### src/rtl/lcd_fmt_pkg.sv
// lcd_fmt_pkg: shared definitions for the LCD frame composer.
//   - ASCII constants used when building display lines
//   - weekday name ROM (index 0 = invalid -> "EEE", 1..7 = Mon..Sun)
//   - clk_mode / edit_field enums
//   - bcd2ascii: one BCD nibble to one display character
package lcd_fmt_pkg;

    localparam logic [7:0] ASCII_SP    = 8'h20;
    localparam logic [7:0] ASCII_COLON = 8'h3A;
    localparam logic [7:0] ASCII_DASH  = 8'h2D;
    localparam logic [7:0] ASCII_COMMA = 8'h2C;
    localparam logic [7:0] ASCII_QMARK = 8'h3F;
    localparam logic [7:0] ASCII_STAR  = 8'h2A;

    typedef enum logic [1:0] {
        MODE_NORMAL    = 2'd0,
        MODE_SET_TIME  = 2'd1,
        MODE_SET_DATE  = 2'd2,
        MODE_SET_ALARM = 2'd3
    } clk_mode_e;

    typedef enum logic [1:0] {
        FLD_HOUR_DAY  = 2'd0,
        FLD_MIN_MONTH = 2'd1,
        FLD_SEC_YEAR  = 2'd2,
        FLD_NONE      = 2'd3
    } edit_field_e;

    // Ascending ranges: leftmost literal is entry 0, first letter is char 0.
    localparam logic [0:7][0:2][7:0] WDAY_ROM = {
        "EEE", "Mon", "Tue", "Wed", "Thu", "Fri", "Sat", "Sun"
    };

    function automatic logic [7:0] bcd2ascii(input logic [3:0] d);
        return (d > 4'd9) ? ASCII_QMARK : (8'h30 | {4'h0, d});
    endfunction

endpackage

### src/rtl/lcd_blink_timer.sv
// lcd_blink_timer: free-running blink phase generator.
//   mclk    : clock
//   rst_n   : async active-low reset (counter 0, phase 0)
//   restart : sync clear of counter and phase (field becomes visible)
//   phase   : toggles each time the counter wraps after HALF_PERIOD cycles
module lcd_blink_timer #(
    parameter int HALF_PERIOD = 1
) (
    input  logic mclk,
    input  logic rst_n,
    input  logic restart,
    output logic phase
);

    localparam int CW = (HALF_PERIOD > 1) ? $clog2(HALF_PERIOD) : 1;
    localparam logic [CW-1:0] LAST = CW'(HALF_PERIOD - 1);

    logic [CW-1:0] r_cnt;
    logic          r_phase;

    always_ff @(posedge mclk or negedge rst_n) begin
        if (!rst_n) begin
            r_cnt   <= '0;
            r_phase <= 1'b0;
        end else if (restart) begin
            r_cnt   <= '0;
            r_phase <= 1'b0;
        end else if (r_cnt == LAST) begin
            r_cnt   <= '0;
            r_phase <= ~r_phase;
        end else begin
            r_cnt   <= r_cnt + 1'b1;
        end
    end

    assign phase = r_phase;

endmodule

### src/rtl/lcd_frame_composer.sv
// lcd_frame_composer: renders clock/date/weekday BCD into two ASCII lines
// and hands them to the LCD controller as whole frames.
//   mclk, rst_n        : clock, async active-low reset
//   clk_mode           : 0 normal, 1 set time, 2 set date, 3 set alarm
//   edit_field         : field being edited (3 = none)
//   bcd_time, ampm,
//   mode_12h           : time digits (h,m,s tens/ones from LSB), PM flag, 12h suffix
//   weekday, date      : weekday 1..7, date digits (d,mo,y tens/ones from LSB)
//   alarm_en           : shows "ALM" on line A
//   line_a, line_b     : held frame, character 0 in bits [7:0]
//   frame_valid/ready  : held frame is new / consumer takes it
module lcd_frame_composer
    import lcd_fmt_pkg::*;
#(
    parameter int M_FREQ       = 1,
    parameter int LINE_CHARS   = 16,
    parameter int SHOW_SECONDS = 1
) (
    input  logic                    mclk,
    input  logic                    rst_n,
    input  logic [1:0]              clk_mode,
    input  logic [1:0]              edit_field,
    input  logic [23:0]             bcd_time,
    input  logic                    ampm,
    input  logic                    mode_12h,
    input  logic [2:0]              weekday,
    input  logic [23:0]             date,
    input  logic                    alarm_en,
    output logic [8*LINE_CHARS-1:0] line_a,
    output logic [8*LINE_CHARS-1:0] line_b,
    output logic                    frame_valid,
    input  logic                    frame_ready
);

    localparam int HALF_PERIOD = (M_FREQ / 2 < 1) ? 1 : M_FREQ / 2;
    localparam int AP_COL      = (SHOW_SECONDS != 0) ? 9 : 6;

    typedef enum logic {ST_IDLE, ST_PENDING} state_e;

    state_e                       r_state, w_next_state;
    logic                         w_load;
    logic [LINE_CHARS-1:0][7:0]   w_a, w_b, r_line_a, r_line_b;
    logic [1:0]                   r_prev_mode, r_prev_field;
    logic                         w_restart, w_phase, w_blank;
    clk_mode_e                    w_mode;
    edit_field_e                  w_field;

    assign w_mode  = clk_mode_e'(clk_mode);
    assign w_field = edit_field_e'(edit_field);

    // Any change of mode/field restarts the blink so the new field shows at once.
    always_ff @(posedge mclk or negedge rst_n) begin
        if (!rst_n) begin
            r_prev_mode  <= 2'd0;
            r_prev_field <= 2'd3;
        end else begin
            r_prev_mode  <= clk_mode;
            r_prev_field <= edit_field;
        end
    end

    assign w_restart = (clk_mode != r_prev_mode) || (edit_field != r_prev_field);

    lcd_blink_timer #(.HALF_PERIOD(HALF_PERIOD)) u_blink (
        .mclk    (mclk),
        .rst_n   (rst_n),
        .restart (w_restart),
        .phase   (w_phase)
    );

    // Mask the phase during the restart cycle so the stale phase never leaks out.
    assign w_blank = w_phase && !w_restart && (w_mode != MODE_NORMAL) && (w_field != FLD_NONE);

    always_comb begin
        w_a = {LINE_CHARS{ASCII_SP}};
        w_b = {LINE_CHARS{ASCII_SP}};

        for (int i = 0; i < 3; i++) w_a[i] = WDAY_ROM[weekday][i];
        w_a[3]  = ASCII_COMMA;
        w_a[4]  = bcd2ascii(date[3:0]);
        w_a[5]  = bcd2ascii(date[7:4]);
        w_a[6]  = ASCII_DASH;
        w_a[7]  = bcd2ascii(date[11:8]);
        w_a[8]  = bcd2ascii(date[15:12]);
        w_a[9]  = ASCII_DASH;
        w_a[10] = bcd2ascii(date[19:16]);
        w_a[11] = bcd2ascii(date[23:20]);
        if (alarm_en) begin
            w_a[12] = "A";
            w_a[13] = "L";
            w_a[14] = "M";
        end
        if (w_mode == MODE_SET_ALARM) w_a[15] = ASCII_STAR;

        w_b[0] = bcd2ascii(bcd_time[3:0]);
        w_b[1] = bcd2ascii(bcd_time[7:4]);
        w_b[2] = ASCII_COLON;
        w_b[3] = bcd2ascii(bcd_time[11:8]);
        w_b[4] = bcd2ascii(bcd_time[15:12]);
        if (SHOW_SECONDS != 0) begin
            w_b[5] = ASCII_COLON;
            w_b[6] = bcd2ascii(bcd_time[19:16]);
            w_b[7] = bcd2ascii(bcd_time[23:20]);
        end
        if (mode_12h) begin
            w_b[AP_COL]     = ampm ? "P" : "A";
            w_b[AP_COL + 1] = "M";
        end

        if (w_blank) begin
            if (w_mode == MODE_SET_DATE) begin
                case (w_field)
                    FLD_HOUR_DAY:  begin w_a[4]  = ASCII_SP; w_a[5]  = ASCII_SP; end
                    FLD_MIN_MONTH: begin w_a[7]  = ASCII_SP; w_a[8]  = ASCII_SP; end
                    FLD_SEC_YEAR:  begin w_a[10] = ASCII_SP; w_a[11] = ASCII_SP; end
                    default: ;
                endcase
            end else begin
                case (w_field)
                    FLD_HOUR_DAY:  begin w_b[0] = ASCII_SP; w_b[1] = ASCII_SP; end
                    FLD_MIN_MONTH: begin w_b[3] = ASCII_SP; w_b[4] = ASCII_SP; end
                    FLD_SEC_YEAR: begin
                        if (SHOW_SECONDS != 0) begin
                            w_b[6] = ASCII_SP;
                            w_b[7] = ASCII_SP;
                        end
                    end
                    default: ;
                endcase
            end
        end
    end

    always_ff @(posedge mclk or negedge rst_n) begin
        if (!rst_n) r_state <= ST_IDLE;
        else        r_state <= w_next_state;
    end

    // Capture only from idle; the accept edge never captures, giving a 1-cycle bubble.
    always_comb begin
        w_next_state = r_state;
        w_load       = 1'b0;
        case (r_state)
            ST_IDLE: begin
                if ({w_a, w_b} != {r_line_a, r_line_b}) begin
                    w_load       = 1'b1;
                    w_next_state = ST_PENDING;
                end
            end
            ST_PENDING: begin
                if (frame_ready) w_next_state = ST_IDLE;
            end
            default: w_next_state = ST_IDLE;
        endcase
    end

    always_ff @(posedge mclk or negedge rst_n) begin
        if (!rst_n) begin
            r_line_a <= {LINE_CHARS{ASCII_SP}};
            r_line_b <= {LINE_CHARS{ASCII_SP}};
        end else if (w_load) begin
            r_line_a <= w_a;
            r_line_b <= w_b;
        end
    end

    assign line_a      = r_line_a;
    assign line_b      = r_line_b;
    assign frame_valid = (r_state == ST_PENDING);

endmodule

### config.mk
export PLATFORM = asap7
export DESIGN_NAME = lcd_frame_composer
export DESIGN_NICKNAME = d
export VERILOG_FILES = /design/src/rtl/lcd_fmt_pkg.sv /design/src/rtl/lcd_blink_timer.sv /design/src/rtl/lcd_frame_composer.sv
export SDC_FILE = /design/constraint.sdc
export NUM_CORES = 1
export LEC_CHECK = 0
export BUFFER_PORTS_ARGS = -buffer_cell BUFx2_ASAP7_75t_R
export CORE_ASPECT_RATIO = 0.5
export CORE_MARGIN = 1.2
export CORE_UTILIZATION = 46
export CORNER = BC
export DETAILED_ROUTE_END_ITERATION = 8
export GPL_TIMING_DRIVEN = 1
export PLACE_DENSITY = 0.79
export SLEW_MARGIN = 20
export SYNTH_ARGS = -nofsm -noshare
export SYNTH_HDL_FRONTEND = slang
export SYNTH_HIERARCHICAL = 1
export SYNTH_MINIMUM_KEEP_SIZE = 0
export SYNTH_SLANG_ARGS = --single-unit
### constraint.sdc
# times in ps, capacitances in fF
create_clock -name mclk -period 379 [get_ports mclk]
set_input_delay 37.9 -clock mclk [delete_from_list [all_inputs] [get_ports mclk]]
set_output_delay 37.9 -clock mclk [all_outputs]
set_load 0.5 [all_outputs]
# Word level (Yosys, flattened, before mapping)
# Memory sizes are Yosys's and may differ from the RTL's.
# Index checks and enable logic that the tools add are counted.
# Widths: inputs -> output; s select.
# totals
ram_bits,0
regBits,177
wordCells,106
memories,1
out_inout_bits,257
latchBits,0
mem_bits_ro,192
input_bits,61
# classes
mux,44
bitwise_logic,3
eq_ne,9
shifts,0
magnitude_cmp,13
mul,0
n_addsub,1
div,0
n_reduce_logical,7
# memory_table
memory,depth,word_bits,read_ports,rd_clocked_by_memory_dff,wr,line,text
(no name shown),8,24,1,0,0,lcd_frame_composer.sv:78,for (int i = 0; i < 3; i++) w_a[i] = WDAY_ROM[weekday][i];
# ops
op,count
$mux 13,17
$ne 180x182->1,1
$mux 4,13
$gt 4x4->1 const B,12
$mux 24,2
$mux 23,1
$mux 16,1
$mux 15,1
$mux 1,7
$eq 2x2->1 const B,3
$mux 5,1
$ge 4x4->1 const B,1
$ne 2x2->1,2
$ne 2x2->1 const B,2
$not 3->4,1
$logic_and 1x1->1,3
$eq 2x1->1 const B,1
$logic_not 2->1,1
$not 1->1,2
$pmux 1 s2,1
$reduce_bool 2->1,1
$add 1x1->1 const B,1
$logic_not 1->1,1
$logic_or 1x1->1,1

# Longest topological paths before layout
# Gate-level depths: netlist of run 1.
# depth
depth_word,10
depth_mapped,14
ltp_nobuf,10

# Cells and area by module
# The synthesis of run 1 kept the hierarchy.
# by_module_without_submodules
mod,instances,cells_per_inst,seq_area_each_um2,area_each_um2
lcd_frame_composer,1,884,31.843,103.387
lcd_blink_timer,1,4,0.379,0.656

# Worst setup path before layout of run 1
# OpenSTA, ideal clock, no wires.
# synth_path
path_kind,register -> register
from,"register u_blink.r_phase, in the netlist u_blink/phase"
to,register r_line_a (netlist bit line_a[11])
period_less_slack_ps,373.1
path_stages_with_launch,15
t_arrival_ps,357.9
setup_slack_ps,5.9
path_buffers,4
setup_ps,15.2
cell_sequence,DFFASRHQNx1 INVx4 BUFx3 INVx1 OR5x1 BUFx2 OR3x1 AO33x2 OR5x1 OR4x1 OR5x2 BUFx6f BUFx6f OA211x2 AOI21x1
# synth_between
elab_chain_cells,7
# synth_rtl
element,line,text
from (decl),lcd_blink_timer.sv:19,logic r_phase;
from (signal assigned),lcd_blink_timer.sv:30,r_phase <= ~r_phase;
$logic_and 1x1->1 * (3 in a row),lcd_frame_composer.sv:72,assign w_blank = w_phase && !w_restart && (w_mode != MODE_NORMAL) && (w_field != FLD_NONE);
$mux 13 / $mux 16 (equally long branches),lcd_frame_composer.sv:110,if (w_blank) begin
$ne 180x182->1 *,lcd_frame_composer.sv:145,"if ({w_a, w_b} != {r_line_a, r_line_b}) begin"
$mux 1 *,lcd_frame_composer.sv:145,
$mux 1 *,lcd_frame_composer.sv:143,case (r_state)
to (signal assigned),lcd_frame_composer.sv:159,r_line_a <= {LINE_CHARS{ASCII_SP}};
to (signal assigned),lcd_frame_composer.sv:162,r_line_a <= w_a;
to (decl),lcd_frame_composer.sv:42,"logic [LINE_CHARS-1:0][7:0] w_a, w_b, r_line_a, r_line_b;"
# Mark *: on every way between the ends. The rest lies on a longest branch, timed or not.
# A chain may end at the register's enable or synchronous reset.

# Final worst setup path of run 1
# layout_path
from,register r_prev_field[0]
to,register r_line_a (netlist bit line_a[59])
# layout_between
elab_chain_cells,10
# layout_rtl
element,line,text
from (decl),lcd_frame_composer.sv:43,"logic [1:0] r_prev_mode, r_prev_field;"
from (signal assigned),lcd_frame_composer.sv:58,r_prev_field <= edit_field;
$ne 2x2->1 *,lcd_frame_composer.sv:62,assign w_restart = (clk_mode != r_prev_mode) || (edit_field != r_prev_field);
$logic_or 1x1->1 *,lcd_frame_composer.sv:62,
$logic_not 1->1 *,lcd_frame_composer.sv:72,
$logic_and 1x1->1 * (3 in a row),lcd_frame_composer.sv:72,
$mux 13 / $mux 16 (equally long branches),lcd_frame_composer.sv:110,
$ne 180x182->1,lcd_frame_composer.sv:145,
$mux 1,lcd_frame_composer.sv:145,
$mux 1,lcd_frame_composer.sv:143,
# Marks and branches as above.

==> results of run 1 <==
[placed cells by master, fill, tap and decap left out, types with 8 or more instances in the layout]
master       instances
OR3x1               24
BUFx6f              20
AND4x1              48
DFFASRHQNx1         85
OR4x1               12
AO21x1             111
OAI21x1             11
NOR2x1              12
AOI21x1             40
NAND2x1             21
OA21x2              29
OR5x1               20
AND3x1              42
BUFx4                9
XNOR2x2             22
AO32x1              14
TIEHIx1            109
BUFx2              184
OR2x2               11
AND2x2               8
BUFx3               44
INVx1               98
TIELOx1            114
[power by group]
| part | switching, W | internal, W | leakage [nW] | total (W) |
|---|---|---|---|---|
| clock network | 0.000125 | 0.000105 | 1.47 | 0.000230 |
| registers | 0.000147 | 0.000543 | 10.1 | 0.000690 |
| logic | 0.000551 | 0.000648 | 56.5 | 0.00120 |
| total | 0.000823 | 0.00130 | 68.0 | 0.00212 |
[final timing paths]
path | start | end | slack (ps) | cells after the start
worst max-delay path | r_prev_field[0] | line_a[59] | -3 | 13
worst min-delay path | clk_mode[0] | r_prev_mode[0] | 3 | 2
worst max register to register | r_prev_field[0] | line_a[59] | -3 | 13
worst min register to register | line_b[32] | line_b[32] | 40 | 1
max in group asynchronous | rst_n | line_a[90] | 281 | 2
min in group asynchronous | rst_n | line_a[64] | 10 | 1
[state kept, by name, indices dropped and copies added (netlist names)]
name	cells
line_b	31
line_a	48
u_blink/phase	1
frame_valid	1
r_prev_field	2
r_prev_mode	2
[per-layer routing]
layer	up-vias	global-route usage (%)	share of wire (%)
M7	-	0	0
M6	0	0	0
M5	2	4.11	6.2
M4	219	4.82	16
M3	1087	21.8	46
M2	4803	23.3	31
M1	3193	-	-
[area by class of cell]
| class | count | share of cell area (%) |
|---|---|---|
| multi-input combinational | 473 | 41.0 |
| sequential | 85 | 26.3 |
| timing repair buffer | 253 | 17.6 |
| tie | 223 | 7.95 |
| inverter | 100 | 3.65 |
| tap | 76 | 1.81 |
| clock buffer | 13 | 1.25 |
| clock inverter | 3 | 0.416 |
| timing repair inverter | 1 | 0.0951 |
[synth_stat cells, types with 4 or more instances]
| library cell | number |
|---|---|
| OAI21x1 | 11 |
| DFFASRHQNx1 | 85 |
| OA211x2 | 6 |
| AOI21x1 | 40 |
| AND3x1 | 42 |
| BUFx3 | 10 |
| BUFx6f | 6 |
| NAND2x1 | 22 |
| INVx1 | 98 |
| OAI22x1 | 5 |
| XNOR2x2 | 22 |
| AND4x1 | 48 |
| AND2x2 | 10 |
| OA21x2 | 29 |
| AO21x1 | 111 |
| OR5x1 | 21 |
| AO32x1 | 14 |
| BUFx2 | 210 |
| OR4x1 | 12 |
| OR3x1 | 24 |
| OR2x2 | 11 |
| NOR2x1 | 12 |
| NAND2x2 | 4 |
[timing repair]
item                                    CTS  global route
pin swaps                                 0            31
setup buffers                             0            30
endpoints found under the hold margin     2             1
resized for setup                         1            35
hold buffers                              2             1
endpoints found under the setup margin    1            47
cloned                                    0             6
[per-stage QoR]
step | cell area [sq um] | instances | power (W) | util (%) | setup TNS (ps)
after detailed placement | 116 | 1172 | 0.00177 | 53.1 | -6.59
after global placement | 116 | 1172 | 0.00175 | 53.1 | -5.59
after floorplan | 114 | 1108 | 0.00149 | - | 0
after global routing | 123 | 1227 | 0.00219 | 56.3 | -273
after CTS | 118 | 1190 | 0.00199 | 54.2 | 0
final | 123 | 1227 | 0.00212 | 56.3 | -41.2
[cells by family after synthesis]
kind of cell           count (synthesis)
buffers and inverters                327
other                                  3
flip-flops                            85
XOR/XNOR                              27
AO/OA/AOI/OAI                        233
AND/OR/NAND/NOR                      213
==> impl_metrics.yaml, run 1 <==
run_status:
  status: "finished, violations left"
  violations: "setup timing"
finish:
  drive_above_1_share_pct: 32.7
  area_growth_pct: 17.9
  register_area_sq_um: 32.2
  multiInputGateArea_sq_um: 50.3
  nFillCells: 1098
  nets: 1207
  diodes: 0
clock_network:
  clkLatencyLatePin_ps: 50
  cts_buffers: 9
  cts_tree: "done"
  htreeDepth: 3
  cts_root_buffer: "BUFx4"
  clk_path_buf_depth: 2
  clkTransAtPathRegs_ps: 19
  clkSinkCount: 85
floorplan:
  die_area_sq_um: 308
  pin_count: 318
  die_w_microns: 23.7
  start_util_pct: 47.8
  num_rows: 38
  die_h_microns: 13.0
  core_sq_um: 218
critical_path:
  cp_data_required_time_ps: 416
  max_stage_delay_ps: 50
  crit_fanout: 19
  critPathSlowestCell: "OR5x2"
  path_cells: "XOR2x2 -> AND4x2 -> BUFx12f -> NAND2x2 -> BUFx3 -> AO32x1 -> OR5x1 -> OR4x1 -> OR5x2 -> NAND2x2 -> BUFx6f -> BUFx4f -> AO21x1"
  crit_family: "simple AND/OR/NAND/NOR gates"
  critPathArrivalTime_ps: 419
  start_kind: "flip-flop"
  crit_buf_inv: 4
  endpoint_kind: "flip-flop"
  crit_top_cell: "NAND2x2"
  critical_path_class: "reg -> reg"
synthesis:
  synth.avg_cell_area_sq_um: 0.117
  synth_xor_xnor_area_share_pct: 4.20
  netlist_area_sq_um: 104
  synth_ff_type: "DFFASRHQNx1"
  synth_top_cell_by_area: "DFFASRHQNx1"
  synth_fa_ha_area_share_pct: 0
  yosysTopAreaCellShare_pct: 31.0
  synth_cells: 888
  synth_comb_area_leader: "compound AO/OA/AOI/OAI gates"
  async_reset_ff_share_pct: 100
  yosysUniqueCellTypes: 43
  synth_compound_area_share_pct: 23.8
  yosys_warnings: 33
  ys_ff_latch: 85
  yosysSeqAreaShare_pct: 31.0
  yosys-top-cells-area: "DFFASRHQNx1 (31%), BUFx2 (15%), AO21x1 (9.3%)"
  synth_simple_gate_area_share_pct: 20.1
routing:
  antenna_left: 0
  first_pass_iters: 6
  dr_wl_m4_microns: 501
  m2_length_microns: 950
  wl_m3_mm: 1.41
  drt_iter0_drc: 223
  drc: 0
  vias: 9304
  wirelength_mm: 3.05
  wire_per_inst_microns: 2.49
  viasPerCell: 7.58
timing:
  setup_slack_ps: -3.49
  period_minus_slack_ps: 382
  tightest_slew_ps: 168
  max-slew-margin-rel_pct: 47.4
  finalHoldViolCount: 0
  clock_skew_ps: 3.67
  fin_crit_sh_pct: 101
  slew_violations: 0
  rsz0062_at_grt: "yes"
  finalSetupViolCount: 33
  whs_ps: 2.77
  fmax_ghz: 2.61
global_routing:
  grtUsageTotal_pct: 11.0
  grt_max_degree: 42
  grt_pass1_vias: 8284
  grt_first_pass_wirelength_mm: 4.33
  grt_overflow_total: 0
power_and_ir_drop:
  power_density_mw_per_mm2: 17300
  ir_drop_uv: 5240
  leakagePower_nw: 68.0
placement:
  dp_slack_ps: -6.14
  gp_congestion: 0.612
  portBuffers: 179
  dpl.hpwl_mm: 2.33
flow_run:
  maxCapViolCount: 0
worst_hold_path:
  hold_class: "in -> reg"
(Power assumes the default switching activity.)
==> inputs of run 2 (changes only) <==
REMOVE_ABC_BUFFERS = 1   (was unset)
==> run 2 against run 1 <==
Net effect: the run still ends with setup timing unresolved; first-iteration DRC count shrank 17%; sequential cell count is the same; critical endpoint is now line_a[11]; global-route usage increased by 0.12 points; register-to-register slack worse by 2 ps.
==> impl_metrics.yaml, run 2 (synthesis gave the netlist of run 1 again) <==
floorplan:
  die_w_microns: 23.7
  pin_count: 318
  core_sq_um: 218
  die_h_microns: 13.0
  die_area_sq_um: 308
  num_rows: 38
  start_util_pct: 47.8
power_and_ir_drop:
  p_total_w: 0.00195
  power_density_mw_per_mm2: 16600
  ir_drop_uv: 4090
  leakagePower_nw: 62.0
routing:
  vias: 8831
  drc: 0
  antenna_left: 0
  wirelength_mm: 2.93
  wire_per_inst_microns: 2.45
  viasPerCell: 7.40
  drt_iter0_drc: 184
  first_pass_iters: 4
global_routing:
  grt_first_pass_wirelength_mm: 4.35
  grtUsageTotal_pct: 11.1
  grt_max_degree: 47
  grt_pass1_vias: 8173
  grt_overflow_total: 0
finish:
  most-common-layout-cells: "BUFx2 (183), TIELOx1 (114), AO21x1 (111)"
  nets: 1173
  design_area_sq_um: 117
  largest_reg_flops: 48
  diodes: 0
  final_cells: 1193
  area_growth_pct: 12.9
  drive_above_1_share_pct: 30.5
  final_common_cell: "BUFx2"
critical_path:
  cp_data_required_time_ps: 415
  start_kind: "flip-flop"
  endpoint_kind: "flip-flop"
  crit_fanout: 37
  critical_path_class: "reg -> reg"
  critPathArrivalTime_ps: 421
timing:
  rsz0062_at_grt: "yes"
  fmax_ghz: 2.60
  slew_violations: 0
  tightest_slew_ps: 158
  clock_skew_ps: 4.51
  finalHoldViolCount: 0
  period_minus_slack_ps: 385
  setup_slack_ps: -5.73
  fin_crit_sh_pct: 102
  finalSetupViolCount: 13
  max-slew-margin-rel_pct: 50.8
  finalSetupTns_ps: -56.3
placement:
  dpl.hpwl_mm: 2.32
  portBuffers: 179
  dp_slack_ps: -4.48
  placed_area_sq_um: 116
  gp_congestion: 0.596
  dpl.cell_count: 1173
clock_network:
  cts_root_buffer: "BUFx4"
  clkTransAtPathRegs_ps: 24
  clkLatencyLatePin_ps: 52
  clk_path_buf_depth: 2
  clkSinkCount: 85
  cts_buffers: 9
  cts_tree: "done"
  htreeDepth: 3
flow_run:
  maxCapViolCount: 0
run_status:
  status: "finished, violations left"
  violations: "setup timing"
worst_hold_path:
  hold_class: "in -> reg"
-- run 2: through the flow --
| step | utilization (%) | hold slack [ps] |
|---|---|---|
| floorplan | - | 12.1 |
| detailed placement | 53.1 | 39.4 |
| global placement | 53.1 | 39.2 |
| CTS | 53.8 | 1.03 |
| finish | 53.9 | 3.09 |
| global route | 53.9 | 1.10 |
-- run 2: final cells by class --
type                            instances  area [sq um]
Clock inverter                          6         0.467
Clock buffer                           10         0.991
Tie cell                              223          9.75
Sequential cell                        85          32.2
Multi-Input combinational cell        473          50.1
Fill cell                            1144           100
Inverter                              100          4.45
Timing Repair Buffer                  220          17.2
Tap cell                               76          2.22
-- run 2: power breakdown --
group	leakage (nW)	internal [W]	switching, W
clock	1.05	0.0000691	0.000130
combinational	50.9	0.000553	0.000522
sequential	10.1	0.000543	0.000134
total	62.0	0.00117	0.000786
-- run 2: what timing repair did --
item | CTS | global route
endpoints found under the setup margin | 4 | 47
hold buffers | 1 | 2
gates resized for setup | 1 | 1
endpoints found under the hold margin | 1 | 2
setup buffers | 0 | 1
cloned | 0 | 0
-- run 2: path summary, 6_finish.rpt --
path                           startpoint               to  slack, ps  depth (start not counted)
max                        r_prev_mode[0]       line_a[11]         -6                         12
min                         edit_field[0]  r_prev_field[0]          3                          2
max reg2reg                r_prev_mode[0]       line_a[11]         -6                         12
min reg2reg                    line_b[32]       line_b[32]         39                          1
max in group asynchronous           rst_n       line_a[66]        273                          2
min in group asynchronous           rst_n       line_a[20]          9                          1
-- run 2: worst max-delay path, stage by stage, from the launching register on --
cell and delay (ps):
DFFASRHQNx1 52, XOR2x1 21, AND4x2 19, BUFx10 24, AND2x2 25, BUFx3 16, AO221x1 23, OR5x1 32
OR4x1 26, OR5x2 43, BUFx6f 23, OA211x2 36, AOI21x1 10
-- run 2: per-layer routing --
layer | routed length [microns] | track usage (%)
M6 | 0 | 0
M2 | 954 | 23.7
M4 | 453 | 5.21
M3 | 1320 | 21.4
M7 | 0 | 0
M5 | 196 | 4.54
